[src/rtl/apb2axi_pkg.sv]
// Shared completion types for the APB-to-AXI bridge: completion entry layout and
// completion source encoding used by the completion arbiter.
package apb2axi_pkg;

   localparam int unsigned TAG_W = 4;

   typedef struct packed {
      logic [TAG_W-1:0] tag;
      logic             is_write;
      logic             error;
      logic [15:0]      data;
   } completion_entry_t;

   localparam int unsigned COMPLETION_W = $bits(completion_entry_t);

   typedef enum logic {
      CPL_SRC_RD = 1'b0,
      CPL_SRC_WR = 1'b1
   } cpl_src_e;

   typedef enum logic {
      SlotEmpty = 1'b0,
      SlotFull  = 1'b1
   } slot_state_e;

endpackage

[src/rtl/apb2axi_cpl_fifo.sv]
// Small synchronous FIFO holding completions from one source; head is visible
// combinationally so the arbiter can inspect it before popping.
module apb2axi_cpl_fifo #(
   parameter int unsigned DEPTH = 2,
   parameter int unsigned W     = 8
) (
   input  logic                     clk,
   input  logic                     rst_n,
   input  logic                     push,
   input  logic                     pop,
   input  logic [W-1:0]             din,
   output logic [W-1:0]             head,
   output logic [$clog2(DEPTH):0]   count,
   output logic                     full,
   output logic                     empty
);

   localparam int unsigned AW   = (DEPTH > 1) ? $clog2(DEPTH) : 1;
   localparam int unsigned CntW = $clog2(DEPTH) + 1;

   logic [W-1:0]    mem_q [DEPTH];
   logic [W-1:0]    mem_d [DEPTH];
   logic [AW-1:0]   wr_ptr_q, wr_ptr_d;
   logic [AW-1:0]   rd_ptr_q, rd_ptr_d;
   logic [CntW-1:0] count_q, count_d;

   // DEPTH is a power of two, so pointer overflow is the modulo wrap.
   always_comb begin
      mem_d    = mem_q;
      wr_ptr_d = wr_ptr_q;
      rd_ptr_d = rd_ptr_q;
      count_d  = count_q;
      if (push) begin
         mem_d[wr_ptr_q] = din;
         wr_ptr_d        = wr_ptr_q + AW'(1);
      end
      if (pop) begin
         rd_ptr_d = rd_ptr_q + AW'(1);
      end
      case ({push, pop})
         2'b10:   count_d = count_q + CntW'(1);
         2'b01:   count_d = count_q - CntW'(1);
         default: count_d = count_q;
      endcase
   end

   always_ff @(posedge clk) begin
      if (!rst_n) begin
         wr_ptr_q <= '0;
         rd_ptr_q <= '0;
         count_q  <= '0;
      end else begin
         wr_ptr_q <= wr_ptr_d;
         rd_ptr_q <= rd_ptr_d;
         count_q  <= count_d;
      end
   end

   always_ff @(posedge clk) begin
      mem_q <= mem_d;
   end

   assign head  = mem_q[rd_ptr_q];
   assign count = count_q;
   assign full  = (count_q == CntW'(DEPTH));
   assign empty = (count_q == '0);

endmodule

[src/rtl/apb2axi_cpl_arbiter.sv]
// Merges read and write completions into one registered stream via round-robin.
// Define APB2AXI_CPL_ERR_PRIO_EN to let an erroring head win over a clean one.
module apb2axi_cpl_arbiter
   import apb2axi_pkg::*;
#(
   parameter int unsigned FIFO_DEPTH = 2
) (
   input  logic                          pclk,
   input  logic                          presetn,
   input  logic                          rd_cpl_valid,
   input  logic [COMPLETION_W-1:0]       rd_cpl_data,
   output logic                          rd_cpl_ready,
   input  logic                          wr_cpl_valid,
   input  logic [COMPLETION_W-1:0]       wr_cpl_data,
   output logic                          wr_cpl_ready,
   output logic                          gw_cpl_valid,
   output logic [COMPLETION_W-1:0]       gw_cpl_data,
   input  logic                          gw_cpl_ready,
   output logic [$clog2(FIFO_DEPTH):0]   rd_fifo_count,
   output logic [$clog2(FIFO_DEPTH):0]   wr_fifo_count,
   output logic                          last_grant
);

   logic                    rd_push, rd_pop, rd_full, rd_empty;
   logic                    wr_push, wr_pop, wr_full, wr_empty;
   logic [COMPLETION_W-1:0] rd_head, wr_head;
   logic                    slot_free, load;
   cpl_src_e                grant;

   slot_state_e             slot_q, slot_d;
   logic [COMPLETION_W-1:0] gw_data_q, gw_data_d;
   cpl_src_e                last_grant_q, last_grant_d;

   // Readiness comes only from registered occupancy, never from the gateway side.
   assign rd_cpl_ready = !rd_full;
   assign wr_cpl_ready = !wr_full;
   assign rd_push      = rd_cpl_valid && rd_cpl_ready;
   assign wr_push      = wr_cpl_valid && wr_cpl_ready;

   apb2axi_cpl_fifo #(
      .DEPTH (FIFO_DEPTH),
      .W     (COMPLETION_W)
   ) u_rd_fifo (
      .clk   (pclk),
      .rst_n (presetn),
      .push  (rd_push),
      .pop   (rd_pop),
      .din   (rd_cpl_data),
      .head  (rd_head),
      .count (rd_fifo_count),
      .full  (rd_full),
      .empty (rd_empty)
   );

   apb2axi_cpl_fifo #(
      .DEPTH (FIFO_DEPTH),
      .W     (COMPLETION_W)
   ) u_wr_fifo (
      .clk   (pclk),
      .rst_n (presetn),
      .push  (wr_push),
      .pop   (wr_pop),
      .din   (wr_cpl_data),
      .head  (wr_head),
      .count (wr_fifo_count),
      .full  (wr_full),
      .empty (wr_empty)
   );

`ifdef APB2AXI_CPL_ERR_PRIO_EN
   completion_entry_t rd_entry, wr_entry;
   assign rd_entry = rd_head;
   assign wr_entry = wr_head;
`endif

   always_comb begin
      grant = CPL_SRC_RD;
      if (rd_empty) begin
         grant = CPL_SRC_WR;
      end else if (wr_empty) begin
         grant = CPL_SRC_RD;
`ifdef APB2AXI_CPL_ERR_PRIO_EN
      end else if (rd_entry.error != wr_entry.error) begin
         grant = wr_entry.error ? CPL_SRC_WR : CPL_SRC_RD;
`endif
      end else begin
         grant = (last_grant_q == CPL_SRC_RD) ? CPL_SRC_WR : CPL_SRC_RD;
      end
   end

   assign slot_free = !gw_cpl_valid || gw_cpl_ready;
   assign load      = slot_free && !(rd_empty && wr_empty);
   assign rd_pop    = load && (grant == CPL_SRC_RD);
   assign wr_pop    = load && (grant == CPL_SRC_WR);

   // Output slot: state register.
   always_ff @(posedge pclk) begin
      if (!presetn) begin
         slot_q       <= SlotEmpty;
         gw_data_q    <= '0;
         last_grant_q <= CPL_SRC_WR;
      end else begin
         slot_q       <= slot_d;
         gw_data_q    <= gw_data_d;
         last_grant_q <= last_grant_d;
      end
   end

   // Output slot: next state. Data is held whenever nothing is loaded.
   always_comb begin
      slot_d       = slot_q;
      gw_data_d    = gw_data_q;
      last_grant_d = last_grant_q;
      if (slot_free) begin
         slot_d = load ? SlotFull : SlotEmpty;
      end
      if (load) begin
         gw_data_d    = (grant == CPL_SRC_WR) ? wr_head : rd_head;
         last_grant_d = grant;
      end
   end

   // Output slot: outputs.
   always_comb begin
      gw_cpl_valid = (slot_q == SlotFull);
      gw_cpl_data  = gw_data_q;
      last_grant   = last_grant_q;
   end

endmodule

[config.mk]
export PLATFORM = asap7
export DESIGN_NAME = apb2axi_cpl_arbiter
export DESIGN_NICKNAME = d
export VERILOG_FILES = /design/src/rtl/apb2axi_pkg.sv /design/src/rtl/apb2axi_cpl_fifo.sv /design/src/rtl/apb2axi_cpl_arbiter.sv
export SDC_FILE = /design/constraint.sdc
export NUM_CORES = 1
export LEC_CHECK = 0
export BUFFER_PORTS_ARGS = -buffer_cell BUFx2_ASAP7_75t_R
export CORE_MARGIN = 1.5
export CORE_UTILIZATION = 45
export CORNER = BC
export DETAILED_ROUTE_END_ITERATION = 10
export PLACE_DENSITY = 0.66
export SETUP_SLACK_MARGIN = 15.0
export SYNTH_ARGS = -nofsm -noshare
export SYNTH_HDL_FRONTEND = slang
export SYNTH_SLANG_ARGS = --single-unit
[constraint.sdc]
# times in ps, capacitances in fF
create_clock -name pclk -period 190 [get_ports pclk]
set_input_delay 38 -clock pclk [delete_from_list [all_inputs] [get_ports pclk]]
set_output_delay 38 -clock pclk [all_outputs]
set_load 0.5 [all_outputs]
== Word-level counts from Yosys, hierarchy flattened ==
Cells that the tools add are included.

* Add/subtract/negate cells: 8
* Magnitude comparators: 6
* Equality and inequality tests: 6
* Muxes and demuxes: 19
* Bitwise logic cells: 5
* Reductions and logical operators: 17

{| class="wikitable"
|+ Operator list
! kind !! count
|-
| 2-to-1 mux 22 bit || 9
|-
| bitwise mux 44 bit || 2
|-
| demux 22 bit (select 1 bit) || 2
|-
| == test 2 bit (second input constant) || 4
|-
| greater-or-equal comparator 2 bit (second input constant) || 4
|-
| logical AND 1 bit || 8
|-
| NOT 1 -> 2 bit || 4
|-
| case mux 2 bit (2 select lines) || 2
|-
| adder 1 bit (second input constant) || 4
|-
| adder 2 x 1 -> 2 bit (second input constant) || 2
|-
| == test 2 x 1 -> 1 bit (second input constant) || 2
|-
| zero test 1 bit || 4
|-
| zero test 2 bit || 2
|-
| less-than comparator 2 x 1 -> 1 bit (second input constant) || 2
|-
| 2-to-1 mux 1 bit || 4
|-
| nonzero test 2 bit || 2
|-
| subtractor 2 x 1 -> 2 bit (second input constant) || 2
|-
| logical OR 1 bit || 1
|-
| NOT 1 bit || 1
|}

* Flip-flop bits (word level): 120
* Input port bits: 49
* Output and inout port bits: 30
* Logic and storage cells: 74

== Logic depth before layout (Yosys ltp) ==
Gate-level depths: netlist of the first run.

* Depth in word-level cells: 7
* Gate-level depth with buffers: 7

== Modules after synthesis ==
From an unflattened synthesis of the first run, not the netlist that was laid out.

* Cell total of the unflattened synthesis: 615
* Area, all modules: 78.761 um^2

{| class="wikitable"
|+ By module, submodules not included
! module !! instances !! cells an instance !! area each (um^2) !! sequential area each (um^2)
|-
| apb2axi_cpl_fifo || 2 || 236 || 30.239 || 13.997
|-
| apb2axi_cpl_arbiter || 1 || 143 || 18.283 || 6.998
|}

== Worst setup path before layout of the first run ==
OpenSTA, ideal clock, no wires.

* Path type: flip-flop to flip-flop
* Start point: register u_wr_fifo.count_q[1] (netlist: u_wr_fifo.count[1])
* End point: register gw_data_q[7] (netlist: gw_cpl_data[7])
* Library setup time: 15.1 ps
* Arrival time: 147.6 ps
* Setup slack: 27.2 ps
* Cell stages (with the launch flop): 7
* Buffers on the path: 2
* Cell sequence: DFFHQNx1 > BUFx4f > NAND2x1 > AO21x2 > BUFx3 > OA211x2 > OA31x2

* Cells in the longest elaborated chain, start to end: 4

{| class="wikitable"
|+ Ends and longest elaborated chain
! item !! RTL line !! source
|-
| start, declared || apb2axi_cpl_fifo.sv:25 || <nowiki>logic [CntW-1:0] count_q, count_d;</nowiki>
|-
| start signal, assigned || apb2axi_cpl_fifo.sv:55 || <nowiki>count_q <= count_d;</nowiki>
|-
| zero test 2 bit * || apb2axi_cpl_fifo.sv:66 || <nowiki>assign empty = (count_q == '0);</nowiki>
|-
| 2-to-1 mux 1 bit or logical AND 1 bit (tied branches) || apb2axi_cpl_arbiter.sv:80, apb2axi_cpl_arbiter.sv:92 ||
|-
| 2-to-1 mux 1 bit or zero test 1 bit (tied branches) || apb2axi_cpl_arbiter.sv:78, apb2axi_cpl_arbiter.sv:92 ||
|-
| 2-to-1 mux 22 bit or logical AND 1 bit (tied branches) || apb2axi_cpl_arbiter.sv:118, apb2axi_cpl_arbiter.sv:92 ||
|-
| end signal, assigned || apb2axi_cpl_arbiter.sv:104 || <nowiki>gw_data_q <= gw_data_d;</nowiki>
|-
| end, declared || apb2axi_cpl_arbiter.sv:31 || <nowiki>logic [COMPLETION_W-1:0] gw_data_q, gw_data_d;</nowiki>
|}

Every way passes the cells marked *; elsewhere a longest branch is shown, timed or not.
A chain may end at the register's enable or synchronous reset.

== Worst setup path after layout of the first run ==
* Start point: register u_rd_fifo.count_q[1] (netlist: u_rd_fifo.count[1])
* End point: output port rd_cpl_ready

* Cells in the longest elaborated chain, start to end: 2

{| class="wikitable"
|+ Ends and longest elaborated chain
! item !! RTL line !! source
|-
| start, declared || apb2axi_cpl_fifo.sv:25 ||
|-
| start signal, assigned || apb2axi_cpl_fifo.sv:55 ||
|-
| == test 2 bit || apb2axi_cpl_fifo.sv:65 || <nowiki>assign full = (count_q == CntW'(DEPTH));</nowiki>
|-
| zero test 1 bit || apb2axi_cpl_arbiter.sv:35 || <nowiki>assign rd_cpl_ready = !rd_full;</nowiki>
|-
| end, declared || apb2axi_cpl_arbiter.sv:12 || <nowiki>output logic rd_cpl_ready,</nowiki>
|}

No other way between the ends.

==> results.yml, run 1 <==
synth:
  synth_fp_nets: 652
  synthFlopType: "DFFHQNx1"
  synth_top_area_cell: "DFFHQNx1"
  ys_ff_latch: 120
  yosys-top-cells-area: "DFFHQNx1 44%, AO21x1 10%, NOR2x1 10%, OA211x2 7.1%, OA31x2 6.0%"
  synth.distinct_cells: 27
  seq_area_frac_synth_pct: 43.7
  synthArstFlopShare_pct: 0
  synth_top_area_share_pct: 43.7
  synth_cells: 603
  synth_area_um2: 80.0
  synth_most_common_cell: "DFFHQNx1"
  avgSynthCellArea_um2: 0.133
  synth_common_cells: "120 x DFFHQNx1, 92 x AO21x1, 92 x NOR2x1, 75 x INVx1"
  ys_warn_count: 1
clock_tree:
  cts_tree: "done"
  clock_path_buffers: 2
  clockRootBuffer: "BUFx4"
  clk_latency_ps: 63
  cts_buffers: 17
  cts.sinks: 120
  clk_pin_slew_ps: 12
  h-tree-depth: 4
global_routing:
  grt_overflow_total: 0
  grt_pass1_vias: 5444
  grt_pass1_wl_um: 2510
  grt_max_degree: 41
  track_usage_pct: 7.32
sta:
  finalCriticalPeriod_ps: 194
  setup_violations: 2
  fin_hold_ws_ps: 1.71
  finalHoldViolCount: 0
  setup_ws_ps: -4.38
  worst_slew_pin_slew_ps: 102
  post-route-period-util_pct: 102
  slew_viol_final: 0
  grt_setup_unrepaired: "yes"
  fmax_ghz: 5.14
  fin_worst_skew_ps: 4.48
  relSlewSlack_pct: 68.1
route:
  wl_um: 1700
  m2_length_um: 668
  wl_m3_um: 830
  ant_nets: 0
  drc: 0
  dr.max_layer_used: "M5"
  firstDrtPassIters: 4
  drtIter0Drc: 123
  dr_wl_m4_um: 145
  avgRoutedWirePerCell_um: 1.97
  vias: 5637
  routed_via_density: 6.50
run_status:
  status: "finished, violations left"
  violations: "negative setup slack"
placement:
  port-buffer-count: 78
  pre_cts_ws_ps: 14.2
  place.gp.congestion: 0.599
  dp_cells: 751
  dpl_cell_area_um2: 86.1
  post-dp-hpwl_um: 1120
job:
  drv_cap: 0
setup_path:
  cp_common_cell: "BUFx3"
  crit_arrival_ps: 156
  worstPathCellList: "BUFx3, INVx2, AND2x4, INVx3, BUFx3"
  critPathSlowestCell: "DFFHQNx1"
  path_max_fanout: 2
  cp_num_buf_inv: 4
  crit_family: "buffers and inverters"
  crit_required_ps: 152
  critPathKind: "reg2out"
  endpoint_kind: "output port"
  max_stage_delay_ps: 39
  start_kind: "flip-flop"
  cp.depth: 5
  ff2ff_path_depth: 7
power_and_ir_drop:
  peakVddDrop_v: 0.0124
  cellPowerDensity_nw_per_um2: 51500
  leakage_nw: 64.7
die:
  fp.dieH_um: 16.3
  fp.dieArea_um2: 267
  rows: 48
  io_pins: 79
  design.core.area_um2: 172
  die_x_um: 16.3
  initial_core_util_pct: 46.5
finish:
  fillers: 856
  ff_latch_area_um2: 35.0
  drive_gt1_share_pct: 44.6
  antennaDiodeCount: 0
  multi_input_area_um2: 38.1
  instances_no_fill: 867
  nNetsFinal: 807
  fin_area_um2: 102
  synthToLayoutAreaGrowth_pct: 27.5
hold_path:
  min_path_cells: 3
  hold_path.class: "in2reg"
## cell usage in the layout, fill, tap and decap left out, types with 6 or more instances in the layout
cell / instances
DFFHQNx1: 118
OA21x2: 28
NOR2x1: 89
BUFx4f: 8
BUFx6f: 24
INVx1: 72
OA31x2: 22
NOR2x2: 6
AO21x1: 92
BUFx2: 124
BUFx10: 16
BUFx24: 6
OA211x2: 49
BUFx3: 25
NAND2x1: 46
## worst min-delay path: stages
cell,delay [ps]
BUFx2,10
BUFx2,13
AO21x1,14
## through the flow
stage / power, mW / utilization (%) / TNS, ps
CTS: 5.04 / 57.4 / -8.05
floorplan: 3.25 / - / 0
detailed placement: 3.48 / 50.0 / 0
global route: 5.40 / 59.3 / -16.8
global placement: 3.47 / 50.0 / 0
finish: 5.26 / 59.3 / -6.86
## sequential cells by signal, indices dropped and copies added, names as in the netlist
register and flops:
u_wr_fifo.mem_q 44, gw_cpl_data 22, last_grant 1, u_rd_fifo.mem_q 44, u_wr_fifo.wr_ptr_q 1, u_rd_fifo.rd_ptr_q 1, u_wr_fifo.count 2, u_rd_fifo.count 2
u_wr_fifo.rd_ptr_q 1, u_rd_fifo.wr_ptr_q 1, gw_cpl_valid 1
## logic make-up (layout without fill, tap and decap cells)
family	after synthesis	after routing	share of synthesized area, %
simple gates	156	158	17.2
flops	120	120	43.7
compound gates	199	202	28.1
xor+xnor	4	4	0.801
buf+inv	124	287	10.2
## final cells by class
type                       count  share of cell area [%]
tap                           96                    2.74
sequential                   120                    34.3
multi-input combinational    364                    37.4
timing repair buffer         178                    15.1
clock buffer                  29                    6.78
inverter                      77                    3.46
clock inverter                 3                   0.214
## repair_timing
action	in CTS	in global routing
gates resized for setup	20	42
setup buffers	13	9
hold endpoints to repair	87	0
setup endpoints to repair	7	53
cloned	0	11
hold buffers	51	0
pin swaps	16	26
## metal layers
layer | vias to the layer above | global-route usage, %
M6 | 0 | 0
M3 | 278 | 15.2
M7 | - | 0
M2 | 3013 | 15.1
M4 | 51 | 2.94
M5 | 0 | 2.29
M1 | 2295 | -
## power breakdown
group / total, mW / internal, mW / leakage, nW / switching [mW]
logic: 2.12 / 1.17 / 39.0 / 0.954
clock network: 1.47 / 1.04 / 6.90 / 0.425
registers: 1.67 / 1.48 / 18.9 / 0.192
## final timing paths
check | from | end | slack, ps
setup reg to reg | u_wr_fifo.count[0] | gw_cpl_data[0] | 8
hold reg to reg | u_wr_fifo.mem_q[6] | u_wr_fifo.mem_q[6] | 48
setup / recovery | u_rd_fifo.count[1] | rd_cpl_ready | -4
hold / removal | rd_cpl_data[17] | u_rd_fifo.mem_q[17] | 2
Power figures use the tool's default switching activity.
==> inputs of run 2 (changes only) <==
ABC_AREA = 1   (was not set)
==> run 2 against run 1 <==
  * The flow now finishes without violations
  * Worst setup slack gained 9.7 ps
  * First-iteration DRC count shrank 13%
  * Count of clock-buffer cells in the layout increased by 2
  * Clock power down 10%
  * Flip-flop and latch count is the same
  * Worst hold slack improved by 1.4 ps
  * Die area fell by 1.8%
  * Non-clock buffer count rose by 5
  * Critical path type is now reg2reg
  * Largest power group unchanged
==> results.yml, run 2 <==
run_status:
  status: "completed"
sta:
  worst_slew_pin_slew_ps: 57.1
  fin_setup_tns_ps: 0
  fin_worst_skew_ps: 3.62
  finalHoldViolCount: 0
  fmax_ghz: 5.42
  post-route-period-util_pct: 97.2
  setup_violations: 0
  slew_viol_final: 0
  relSlewSlack_pct: 82.2
  finalCriticalPeriod_ps: 185
  grt_setup_unrepaired: "yes"
global_routing:
  track_usage_pct: 7.26
  grt_pass1_wl_um: 2490
  grt_pass1_vias: 5192
  grt_overflow_total: 0
  grt_max_degree: 31
placement:
  place.gp.congestion: 0.535
  dpl_cell_area_um2: 86.1
  post-dp-hpwl_um: 1100
  dp_cells: 759
  port-buffer-count: 78
synth:
  synthFlopType: "DFFHQNx1"
  synth_comb_area_leader: "compound AO/OA/AOI/OAI gates"
  synthArstFlopShare_pct: 0
  synth_common_cells: "121 x AO21x1, 120 x DFFHQNx1, 92 x NOR2x1, 49 x AOI21x1, 47 x AND2x2"
  ys_ff_latch: 120
  synth_fp_nets: 647
  synthAdderAreaFrac_pct: 0
  synth_top_area_cell: "DFFHQNx1"
  synth_cells: 598
  yosys-top-cells-area: "DFFHQNx1 45%, AO21x1 14%, NOR2x1 10%, AOI21x1 7.3%, AND2x2 5.3%"
  synth.distinct_cells: 25
  synth-xor-area-share_pct: 0.205
  synth_compound_area_share_pct: 27.9
  synth-simple-area-share_pct: 20.8
  avgSynthCellArea_um2: 0.131
  seq_area_frac_synth_pct: 44.7
  synth_top_area_share_pct: 44.7
  ys_warn_count: 1
  synth_most_common_cell: "AO21x1"
  synth_area_um2: 78.3
die:
  initial_core_util_pct: 46.0
  fp.dieArea_um2: 262
  rows: 48
  die_x_um: 16.2
  design.core.area_um2: 170
  fp.dieH_um: 16.2
  io_pins: 79
setup_path:
  critical_path.startpoint: "u_wr_fifo.count[0]"
  path_max_fanout: 5
  crit_required_ps: 244
  worstReg2RegStart: "u_wr_fifo.count[0]"
  cp-endpoint: "u_rd_fifo.count[1]"
  r2r-end: "u_rd_fifo.count[1]"
  crit_arrival_ps: 238
  ff2ff_path_depth: 10
  regToRegSetupSlack_ps: 5
  max_stage_delay_ps: 46
  start_kind: "flip-flop"
  cp.depth: 10
  critPathSlowestCell: "DFFHQNx2"
  worstPathCellList: "BUFx6f, BUFx6f, NAND2x2, INVx2, OAI21x1, BUFx6f, OAI21x1, NAND2x1, AND2x2, NOR2x1"
  cp_common_cell: "BUFx6f"
  critPathKind: "reg2reg"
  cp_num_buf_inv: 4
  endpoint_kind: "flip-flop"
  crit_family: "buffers and inverters"
clock_tree:
  clock_path_buffers: 2
  clk_latency_ps: 61
  cts_tree: "done"
  clockRootBuffer: "BUFx4"
  cts.sinks: 120
  cts_buffers: 17
  clk_pin_slew_ps: 11
  h-tree-depth: 4
power_and_ir_drop:
  leakage_nw: 62.5
  p_int_mw: 4.44
  peakVddDrop_v: 0.0144
  seq_power_share_pct: 32.0
  p_sw_share_pct: 33.1
  cellPowerDensity_nw_per_um2: 65900
  clock_power_share_pct: 20.0
  combPwrFrac_pct: 48.1
  switching_power_mw: 2.19
route:
  firstDrtPassIters: 3
  wl_um: 1620
  vias: 5564
  drtIter0Drc: 107
  avgRoutedWirePerCell_um: 1.86
  drc: 0
  ant_nets: 0
  routed_via_density: 6.39
finish:
  drive_gt1_share_pct: 41.8
  nNetsFinal: 812
  antennaDiodeCount: 0
  final_cell_mix: "125 x BUFx2, 121 x AO21x1, 116 x DFFHQNx1"
  layout_commonest_cell: "BUFx2"
  instances_no_fill: 871
  fin_area_um2: 101
  synthToLayoutAreaGrowth_pct: 28.6
hold_path:
  hold_path.class: "in2reg"
job:
  drv_cap: 0
[run 2: area by class of cell]
class                      count  area, µm²
multi-input combinational    404       38.5
tap                           96       2.80
clock buffer                  31       6.37
fill                         871       69.4
inverter                      37       1.85
sequential                   120       35.1
timing repair buffer         183       16.1
[run 2: cell families (layout without fill, tap and decap cells)]
| logic type | after synthesis | after routing |
|---|---|---|
| AOI/OAI and AO/OA | 222 | 222 |
| xor gates and xnor gates | 1 | 1 |
| buffers and inverters | 75 | 251 |
| DFF | 120 | 120 |
| and+or+nand+nor | 180 | 181 |
[run 2: worst min path at each step]
stage	start	to	slack, ps	cells after the start
global placement	gw_cpl_data[13]	gw_cpl_data[13]	45	2
CTS	rd_cpl_data[19]	u_rd_fifo.mem_q[41]	0.9	3
floorplan	presetn	u_rd_fifo.count[1]	37	2
global route	wr_cpl_data[7]	u_wr_fifo.mem_q[7]	0.02	3
finish	wr_cpl_data[3]	u_wr_fifo.mem_q[25]	3	3
detailed placement	gw_cpl_data[20]	gw_cpl_data[20]	45	2
[run 2: stage by stage]
step | utilization, % | power [mW] | hold slack, ps | setup slack [ps]
2_1_floorplan | - | 4.50 | 37.1 | 15.9
4_1_cts | 56.9 | 6.31 | 0.865 | 3.26
3_3_place_gp | 50.7 | 4.85 | 45.4 | 6.96
6_report | 59.2 | 6.63 | 3.14 | 5.37
5_1_grt | 59.2 | 6.84 | 0.0240 | -0.911
3_5_place_dp | 50.7 | 4.89 | 45.3 | 5.54
[run 2: worst reg2reg max path: cells and delay by family, from the launching register on]
kind            cells  stage delay (ps)
buf+inv             4               58
simple gates        4               48
flops               1               46
compound gates      2               26
[run 2: timing repair]
| action | CTS | global route |
|---|---|---|
| setup buffers | 6 | 13 |
| endpoints found under the setup margin | 44 | 64 |
| endpoints found under the hold margin | 90 | 10 |
| cloned | 1 | 9 |
| hold buffers | 45 | 7 |
| resized for setup | 17 | 36 |
| pin swaps | 2 | 27 |
[run 2: metal layers]
metal  vias to the layer above  global-route usage (%)  wire [µm]
M7                           -                       0          0
M3                         214                    13.5        770
M2                        2993                    17.1        698
M6                           0                       0          0
M1                        2290                       -          -
M4                          67                    2.66        101
M5                           0                    2.26         50
[run 2: power by group through the flow]
stage | registers, mW | logic [mW] | clock network, mW
after floorplan | 2.12 | 2.38 | 0
after global placement | 2.15 | 2.70 | 0
after detailed placement | 2.15 | 2.74 | 0
after CTS | 2.12 | 2.85 | 1.33
after global routing | 2.15 | 3.33 | 1.37
final | 2.12 | 3.19 | 1.32
